`src/rtl/serial_subtractor.sv`:
```
// Bit-serial WIDTH-bit subtractor: Diff = A - B - Bin, one bit per clock, LSB first.
// A single full-subtractor cell is reused across WIDTH cycles behind a start/done handshake.
module serial_subtractor #(
    parameter int WIDTH = 4
) (
    input  logic             clk,
    input  logic             rst_n,
    input  logic             start,
    input  logic [WIDTH-1:0] A,
    input  logic [WIDTH-1:0] B,
    input  logic             Bin,
    output logic             busy,
    output logic             done,
    output logic [WIDTH-1:0] Diff,
    output logic             Bout
);
    localparam int CW = $clog2(WIDTH);
    localparam logic [CW-1:0] LAST_BIT = CW'(WIDTH - 1);

    typedef enum logic [1:0] {
        IDLE  = 2'd0,
        SHIFT = 2'd1,
        DONE  = 2'd2
    } state_t;

    state_t           state_q, state_d;
    logic [WIDTH-1:0] a_sh_q, a_sh_d;
    logic [WIDTH-1:0] b_sh_q, b_sh_d;
    logic             bor_q, bor_d;
    logic [CW-1:0]    cnt_q, cnt_d;
    logic [WIDTH-1:0] work_q, work_d;
    logic [WIDTH-1:0] diff_q, diff_d;
    logic             bout_q, bout_d;

    logic a_bit, b_bit, d_bit, bor_next;

    // Full-subtractor cell on the current LSBs and the running borrow.
    assign a_bit    = a_sh_q[0];
    assign b_bit    = b_sh_q[0];
    assign d_bit    = a_bit ^ b_bit ^ bor_q;
    assign bor_next = (~a_bit & b_bit) | (~(a_bit ^ b_bit) & bor_q);

    always_ff @(posedge clk or negedge rst_n) begin
        if (!rst_n) begin
            state_q <= IDLE;
            a_sh_q  <= '0;
            b_sh_q  <= '0;
            bor_q   <= 1'b0;
            cnt_q   <= '0;
            work_q  <= '0;
            diff_q  <= '0;
            bout_q  <= 1'b0;
        end else begin
            state_q <= state_d;
            a_sh_q  <= a_sh_d;
            b_sh_q  <= b_sh_d;
            bor_q   <= bor_d;
            cnt_q   <= cnt_d;
            work_q  <= work_d;
            diff_q  <= diff_d;
            bout_q  <= bout_d;
        end
    end

    always_comb begin
        state_d = state_q;
        a_sh_d  = a_sh_q;
        b_sh_d  = b_sh_q;
        bor_d   = bor_q;
        cnt_d   = cnt_q;
        work_d  = work_q;
        diff_d  = diff_q;
        bout_d  = bout_q;

        unique case (state_q)
            IDLE, DONE: begin
                // The edge leaving DONE may accept a new request so back-to-back
                // operations complete every WIDTH+1 cycles.
                if (start) begin
                    a_sh_d  = A;
                    b_sh_d  = B;
                    bor_d   = Bin;
                    cnt_d   = '0;
                    work_d  = '0;
                    state_d = SHIFT;
                end else begin
                    state_d = IDLE;
                end
            end
            SHIFT: begin
                work_d = {d_bit, work_q[WIDTH-1:1]};
                a_sh_d = a_sh_q >> 1;
                b_sh_d = b_sh_q >> 1;
                bor_d  = bor_next;
                cnt_d  = cnt_q + 1'b1;
                if (cnt_q == LAST_BIT) begin
                    diff_d  = {d_bit, work_q[WIDTH-1:1]};
                    bout_d  = bor_next;
                    state_d = DONE;
                end
            end
            default: state_d = IDLE;
        endcase
    end

    assign busy = (state_q != IDLE);
    assign done = (state_q == DONE);
    assign Diff = diff_q;
    assign Bout = bout_q;
endmodule
```
`config.mk`:
```
export PLATFORM = asap7
export DESIGN_NAME = serial_subtractor
export DESIGN_NICKNAME = d
export VERILOG_FILES = /design/src/rtl/serial_subtractor.sv
export SDC_FILE = /design/constraint.sdc
export NUM_CORES = 1
export LEC_CHECK = 0
export ABC_AREA = 0
export ABC_CLOCK_PERIOD_IN_PS = 410
export BUFFER_PORTS_ARGS = -buffer_cell BUFx3_ASAP7_75t_R
export CORE_ASPECT_RATIO = 0.5
export CORE_MARGIN = 2.5
export CORE_UTILIZATION = 48
export CORNER = WC
export CTS_BUF_LIST = BUFx16f_ASAP7_75t_R
export CTS_CLUSTER_SIZE = 40
export DETAILED_ROUTE_END_ITERATION = 16
export PLACE_DENSITY = 0.7
export SYNTH_ARGS = -nofsm -noshare
export SYNTH_HDL_FRONTEND = slang
export SYNTH_SLANG_ARGS = --single-unit
```
`constraint.sdc`:
```
# times in ps, capacitances in fF
create_clock -name clk -period 410 [get_ports clk]
set_input_delay 20.5 -clock clk [delete_from_list [all_inputs] [get_ports clk]]
set_output_delay 20.5 -clock clk [all_outputs]
set_load 5 [all_outputs]
```
After elaboration in Yosys (flattened, before gate mapping)
Cells that the tools add are included.
Word-level totals
  RAM bits: 0
  memory bits (read-only): 0
  memories kept: 0
  latch bits: 0
  bits in registers: 22
Operators by class
  equality and inequality tests: 5
  bitwise gates (word level): 7
  $add $sub $neg: 1
  divide/modulo/power cells: 0
  shift operators: 0
  multiplexer cells: 13
  reductions and logical operators: 6
  $lt $le $gt $ge: 0
  multiply operators: 0
Operator list (number)
  4-bit case mux with 2 select lines: 3
  4-bit 2-to-1 mux: 3
  2-bit case mux with 2 select lines: 2
  2-bit equality test, second input constant: 2
  2-bit 2-to-1 mux: 2
  2-bit inequality test, second input constant: 2
  2-bit AND reduction: 2
  2-bit nonzero test: 2
  2-bit by 1-bit adder with 2-bit output, second input constant: 1
  1-bit AND: 2
  2-bit by 1-bit equality test with 1-bit output, second input constant: 1
  2-bit zero test: 1
  1-bit 2-to-1 mux: 2
  1-bit inverter: 2
  1-bit case mux with 2 select lines: 1
  2-bit OR reduction: 1
  1-bit XOR: 2
  1-bit bitwise OR: 1

Longest topological paths before layout
Gate-level depths: netlist of the first run.
  depth in word-level cells: 5
  depth in mapped cells: 5
  gate-level depth less buffers: 4

Worst setup path after synthesis of the first run
No wires, ideal clock.
  path type: register -> register
  start point: reg bor_q
  end point: reg diff_q[3], in the netlist Diff[3]
  cell stages (with the launch flop): 5
  data arrival time: 260.6 ps
  data required time: 375.7 ps
  slack: 115.0 ps
  period minus slack after synthesis: 295.0 ps
  path through: DFFASRHQNx1 > INVx1 > FAx1 > AND4x1 > AO21x2
Between the ends
  word-level cells in the longest chain between the ends: 1
Ends and longest elaborated chain
  from (decl): RTL line 29  | logic bor_q, bor_d;
  from (signal assigned): RTL line 57  | bor_q <= bor_d;
  1-bit XOR: RTL line 40  | assign d_bit = a_bit ^ b_bit ^ bor_q;
  net d_bit: RTL line 35  | logic a_bit, b_bit, d_bit, bor_next;
  to (signal assigned): RTL line 60  | diff_q <= diff_d;
  to (decl): RTL line 32  | logic [WIDTH-1:0] diff_q, diff_d;
The timed path passes the listed nets, and every way through them passes these cells.
A chain may end at the register's enable or synchronous reset.

Final worst setup path of the first run
  start point: reg state_q[1]
  end point: out busy
Between the ends
  word-level cells in the longest chain between the ends: 1
Ends and longest elaborated chain
  from (decl): RTL line 26  | state_t state_q, state_d;
  from (signal assigned): RTL line 54  | state_q <= state_d;
  2-bit nonzero test: RTL line 106  | assign busy = (state_q != IDLE);
  to (decl): RTL line 12  | output logic busy,
No other way between the ends.

==> metrics.txt, run 1 <==
GR Overflow Total 0; CP required 390 ps; max-slew violation count 0; Synth Instances about 120; Resize count post-CTS 0; logic gate share of total power 0.444; antenna violation net count after detailed routing 0; Static Leak roughly 190 nW; H-tree depth 1; Clk pwr share 0.205; yosys warns 1; Routed wire per std cell 1.63 um; die extent in x roughly 13 um; vias in the first global route between 1000 and 1500; DP Worst Slack 57.3 ps; CTS root buf BUFx16f; Netlist cell types 24; Critical Path End Type primary output; # diodes 0; RePlAce Congestion 0.544; WHS 0.506 ps; DRC viols 0; maxcap violations 0; pin count of the biggest net entering global routing 22; HP Class input port to asynchronous set/reset pin; top post-synthesis cells by count 21 x DFFASRHQNx1, 19 x INVx1, 12 x AO21x1, 8 x AND2x2, 7 x AOI21x1; post-DP HPWL 228 um; setup TNS 0 ps; worst reg2reg setup slack about 52 ps; FMAX 2.68 GHz; Post-CTS Setup Repair Bufs 0; Die Span Y 9.16 um; Worst-Skew Late Latency 50 ps; maximum vdd drop between 3000 and 4000 uV; via count ~1100; Avg Vias per Cell 6.14; largest area contributor in the netlist DFFASRHQNx1; WP data arrival 353 ps; Clock Pin Slew Worst Setup and Hold Paths 14 ps; Final Skew 1.74 ps; Starting Density 0.533; sequential power share 0.350; setup slack after layout 36.8 ps; PnR Total Power 0.278 mW; Int Power 0.177 mW; # rows 14; Max-Slew Margin vs Limit 0.566; min cycle time layout 373 ps; area delta synth->final 21.1%; Hold Vio Cnt, Final 0; count leader, synth DFFASRHQNx1; core box area 31.2 um2; # port buffers 18; Synth top area share 0.479; measured slew at the worst slew-check pin 139 ps; top_reg_cell synth DFFASRHQNx1; post-route clock period utilization 0.910; Yosys reg bits 21; total CTS buffers 3; Setup Crit Path Kind flop to primary output; startpoint types flop; I/O pins 19; P per Cell Area ~14000 nW/um2; switching share of power 0.363; fin nets roughly 170; CTS sink cnt 21; router iterations before antenna repair 4; die area 122 um2; synth top area cells DFFASRHQNx1 48%, AO21x1 6.3%, INVx1 5.0%, AOI21x1 4.9%, AND2x2 4.2%; status finished, final reports clean; DRT iter0 DRCs 25; critical path peak fanout 15; Post-Syn Area 16.6 um2; fillers 184; first-pass GRT wire length 489 um; Seq/Total Area, Yosys 0.479; mean post-synth cell area 0.141 um2; asr flop ratio synth 1.00; WL final 297 um; Total GRT Usage 0.0301; clk buf depth 2; Final Setup Violations 0; CTS tree built; switching pwr 0.101 mW; share of layout cells above drive strength 1 0.292; RSZ-0062 raised after global routing no
## registers in the layout, indices dropped and copies added (netlist names)
| register | flops |
|---|---|
| b_sh_q | 4 |
| work_q | 3 |
| Bout | 1 |
| a_sh_q | 4 |
| cnt_q | 2 |
| bor_q | 1 |
| state_q | 2 |
| Diff | 4 |
## logic make-up (layout without fill, tap and decap cells)
group / after synthesis / in the layout / share of synthesized area
AOI/OAI and AO/OA: 34 / 34 / 0.216
xor gates and xnor gates: 1 / 1 / 0.00964
DFF: 21 / 21 / 0.479
adders and majority gates: 1 / 1 / 0.0123
and+or+nand+nor: 28 / 28 / 0.154
other: 1 / 21 / 0.00263
buffers and inverters: 32 / 48 / 0.127
## metrics by stage
step,util,std cells,area (um2)
2_1_floorplan,-,138,17.5
3_3_place_gp,0.611,177,19.1
3_5_place_dp,0.611,177,19.1
4_1_cts,0.645,182,20.1
5_1_grt,0.645,182,20.1
6_report,0.645,182,20.1
## final cells by class
class	instances	area [um2]	share of cell area
flip-flops and latches	21	7.96	0.395
inverters	22	1.06	0.0528
well taps	28	0.816	0.0405
repair buffers	22	1.87	0.0926
clock buffers	3	0.962	0.0478
clock inverters	1	0.0437	0.00217
tie cells	21	0.919	0.0456
multi-input cells	64	6.52	0.323
## placed cells by master, fill, tap and decap left out, types with 4 or more instances in the layout
master and instances:
AND2x2 8, AND4x1 6, AO21x1 12, AO32x1 6, AOI21x1 7, BUFx2 4
BUFx3 18, DFFASRHQNx1 21, INVx1 20, NAND2x1 5, OA211x2 5, TIEHIx1 21
## metal layers
layer / share of wire / routed length, um / track usage / vias to the layer above
M7: 0 / 0 / 0 / -
M6: 0 / 0 / 0 / 0
M5: 0.040 / 12 / 0.00691 / 0
M4: 0.11 / 34 / 0.0184 / 14
M3: 0.44 / 132 / 0.0533 / 62
M2: 0.40 / 118 / 0.0689 / 602
M1: - / - / - / 439
## path summary, 6_finish.rpt
path | endpoint | start | cells after the start
worst max register to register | b_sh_q[0] | state_q[1] | 4
worst min-delay path | Diff[2] | rst_n | 2
worst min register to register | a_sh_q[2] | a_sh_q[2] | 1
min in group clk | b_sh_q[3] | B[3] | 2
worst max-delay path | busy | state_q[1] | 3
max in group asynchronous | a_sh_q[0] | rst_n | 2
## power groups by stage
| stage | clock [mW] | sequential, mW | combinational, mW |
|---|---|---|---|
| floorplan | 0 | 0.0925 | 0.116 |
| global placement | 0 | 0.0980 | 0.123 |
| detailed placement | 0 | 0.0983 | 0.124 |
| CTS | 0.0576 | 0.0978 | 0.125 |
| global route | 0.0592 | 0.0996 | 0.131 |
| finish | 0.0571 | 0.0976 | 0.124 |
## repair_timing
item,in CTS,in global routing
endpoints found under the hold margin,21,0
hold buffers,1,0
endpoints found under the setup margin,0,0
## worst max-delay path: stages, from the launching register on
cell	delay, ps
DFFASRHQNx1	141
BUFx2	85
NAND2x1	33
BUFx3	41
Note: power is estimated with default switching activity, not from simulation.
==> run 2: changes to the inputs <==
--- a/config.mk
+++ b/config.mk
@@ -16,6 +16,7 @@
 export CTS_CLUSTER_SIZE = 40
 export DETAILED_ROUTE_END_ITERATION = 16
 export PLACE_DENSITY = 0.7
+export REMOVE_ABC_BUFFERS = 1
 export SYNTH_ARGS = -nofsm -noshare
 export SYNTH_HDL_FRONTEND = slang
 export SYNTH_SLANG_ARGS = --single-unit
==> run 2 against run 1 <==
Clock skew up 0.18 ps. Non-clock buffer count unchanged. Sequential share of layout area down 0.14 points. Clock power about the same. Largest power group unchanged.
==> metrics.txt, run 2 (synthesis gave the netlist of run 1 again) <==
WL final 304 um (+2.4%); min cycle time layout 324 ps (-48.9 ps); H-tree depth 1 (unchanged); share of layout cells above drive strength 1 0.292 (unchanged); # port buffers 18 (unchanged); RePlAce Congestion 0.542 (-0.22%); I/O pins 19 (unchanged); clk buf depth 2 (unchanged); CTS sink cnt 21 (unchanged); Die Span Y 9.16 um (unchanged); fin nets 168 (unchanged); Routed wire per std cell 1.67 um (+2.4%); Final Setup Violations 0 (unchanged); WHS 2.06 ps (+1.55 ps); Max-Slew Margin vs Limit 0.695 (+0.129); Worst-Skew Late Latency 50 ps (about the same); first-pass GRT wire length 492 um (+0.61%); # diodes 0 (unchanged); Cells after DPL 177 (unchanged); RR Endpoint work_q[3]; DRT iter0 DRCs 47 (+88%); fillers 194 (+5.4%); CTS tree built; CP required 390 ps (about the same); Avg Vias per Cell 6.02 (-2.0%); area delta synth->final 21.6%; Resize count post-CTS 0 (unchanged); number of cells on the worst reg-to-reg path 4 (unchanged); CP max stage delay 122 ps (-19 ps); status finished, final reports clean; via count 1095 (-2.0%); HP Class input port to asynchronous set/reset pin; maximum vdd drop 3960 uV (+4.9%); Total GRT Usage 0.0309 (+0.000726); Starting Density 0.533 (unchanged); router iterations before antenna repair 3 (-1); vias in the first global route 1005 (-1.5%); R2R Path Start state_q[1]; setup slack after layout 85.7 ps (+48.9 ps); DP Worst Slack 90.6 ps (+33.2 ps); core box area 31.2 um2 (unchanged); critical path peak fanout 21 (+6); Clock Pin Slew Worst Setup and Hold Paths 15 ps (about the same); max-slew violation count 0 (unchanged); RSZ-0062 raised after global routing no; post-route clock period utilization 0.791 (-0.119); CTS root buf BUFx16f; Cell Count, Final, Fillers Out 182 (unchanged); antenna violation net count after detailed routing 0 (unchanged); crit-path cells BUFx6f -> NAND2x1 -> BUFx3; Setup Crit Path Kind flop to primary output; DRC viols 0 (unchanged); GR Overflow Total 0 (unchanged); maxcap violations 0 (unchanged); die extent in x 13.3 um (unchanged); worst reg2reg setup slack 87 ps (+36 ps); startpoint types flop; Slowest-stage cell, CP DFFASRHQNx1; measured slew at the worst slew-check pin 97.6 ps (-41.2 ps); Static Leak 194 nW (+1.4%); die area 122 um2 (unchanged); P per Cell Area 13800 nW/um2 (about the same); Critical Path End Type primary output; total CTS buffers 3 (unchanged); commonest cells after routing, fill and taps aside 21 x DFFASRHQNx1, 21 x TIEHIx1, 20 x INVx1; setup TNS 0 ps (unchanged); Hold Vio Cnt, Final 0 (unchanged); FMAX 3.08 GHz (+15%); # rows 14 (unchanged); WP data arrival 304 ps (-49 ps); Final Skew 1.92 ps (+0.182 ps); Final Util 0.648 (+0.00234); post-DP HPWL 236 um (+3.5%); pin count of the biggest net entering global routing 22 (unchanged)
## run 2: cell types whose count changed in the layout (fill, tap and decap cells not counted)
cell / previous run / this run
BUFx6f: 0 / 1
BUFx2: 4 / 3
## run 2: worst max-delay path, delay by kind of cell, from the launching register on
family,cells,cell delay [ps]
flops,1,122
simple gates,1,28
buf+inv,2,98
## run 2: layout make-up
type / count / area [um2] / area share
sequential: 21 / 7.96 / 0.394
multi-input combinational: 64 / 6.52 / 0.322
timing repair buffer: 22 / 1.94 / 0.0959
inverter: 22 / 1.06 / 0.0526
clock buffer: 3 / 0.962 / 0.0476
tie: 21 / 0.919 / 0.0454
tap: 28 / 0.816 / 0.0404
clock inverter: 1 / 0.0437 / 0.00216
## run 2: per-layer routing
| metal | part of all wire | up-vias | track usage | wire (um) |
|---|---|---|---|---|
| M7 | 0 | - | 0 | 0 |
| M2 | 0.39 | 597 | 0.0708 | 120 |
| M5 | 0.043 | 0 | 0.0105 | 13 |
| M3 | 0.45 | 50 | 0.0520 | 137 |
| M1 | - | 439 | - | - |
| M6 | 0 | 0 | 0 | 0 |
| M4 | 0.11 | 9 | 0.0184 | 33 |
## run 2: worst max path at each step
stage,startpoint,endpoint
6_report,state_q[1],busy
4_1_cts,state_q[1],busy
3_3_place_gp,state_q[1],work_q[3]
5_1_grt,state_q[1],a_sh_q[3]
3_5_place_dp,state_q[1],a_sh_q[3]
2_1_floorplan,state_q[1],Bout
## run 2: metrics by stage
stage               power (mW)  instance area (um2)
global placement         0.223                 19.1
finish                   0.279                 20.2
CTS                      0.281                 20.2
floorplan                0.195                 16.5
detailed placement       0.224                 19.1
global route             0.290                 20.2
## run 2: where the power goes
part	switching, mW	internal [mW]
Clock	0.0169	0.0399
Combinational	0.0658	0.0602
Sequential	0.0186	0.0777
## run 2: repair_timing
item / in CTS / in global routing
setup buffers: 0 / 0
endpoints found under the hold margin: 21 / 0
hold buffers: 1 / 0
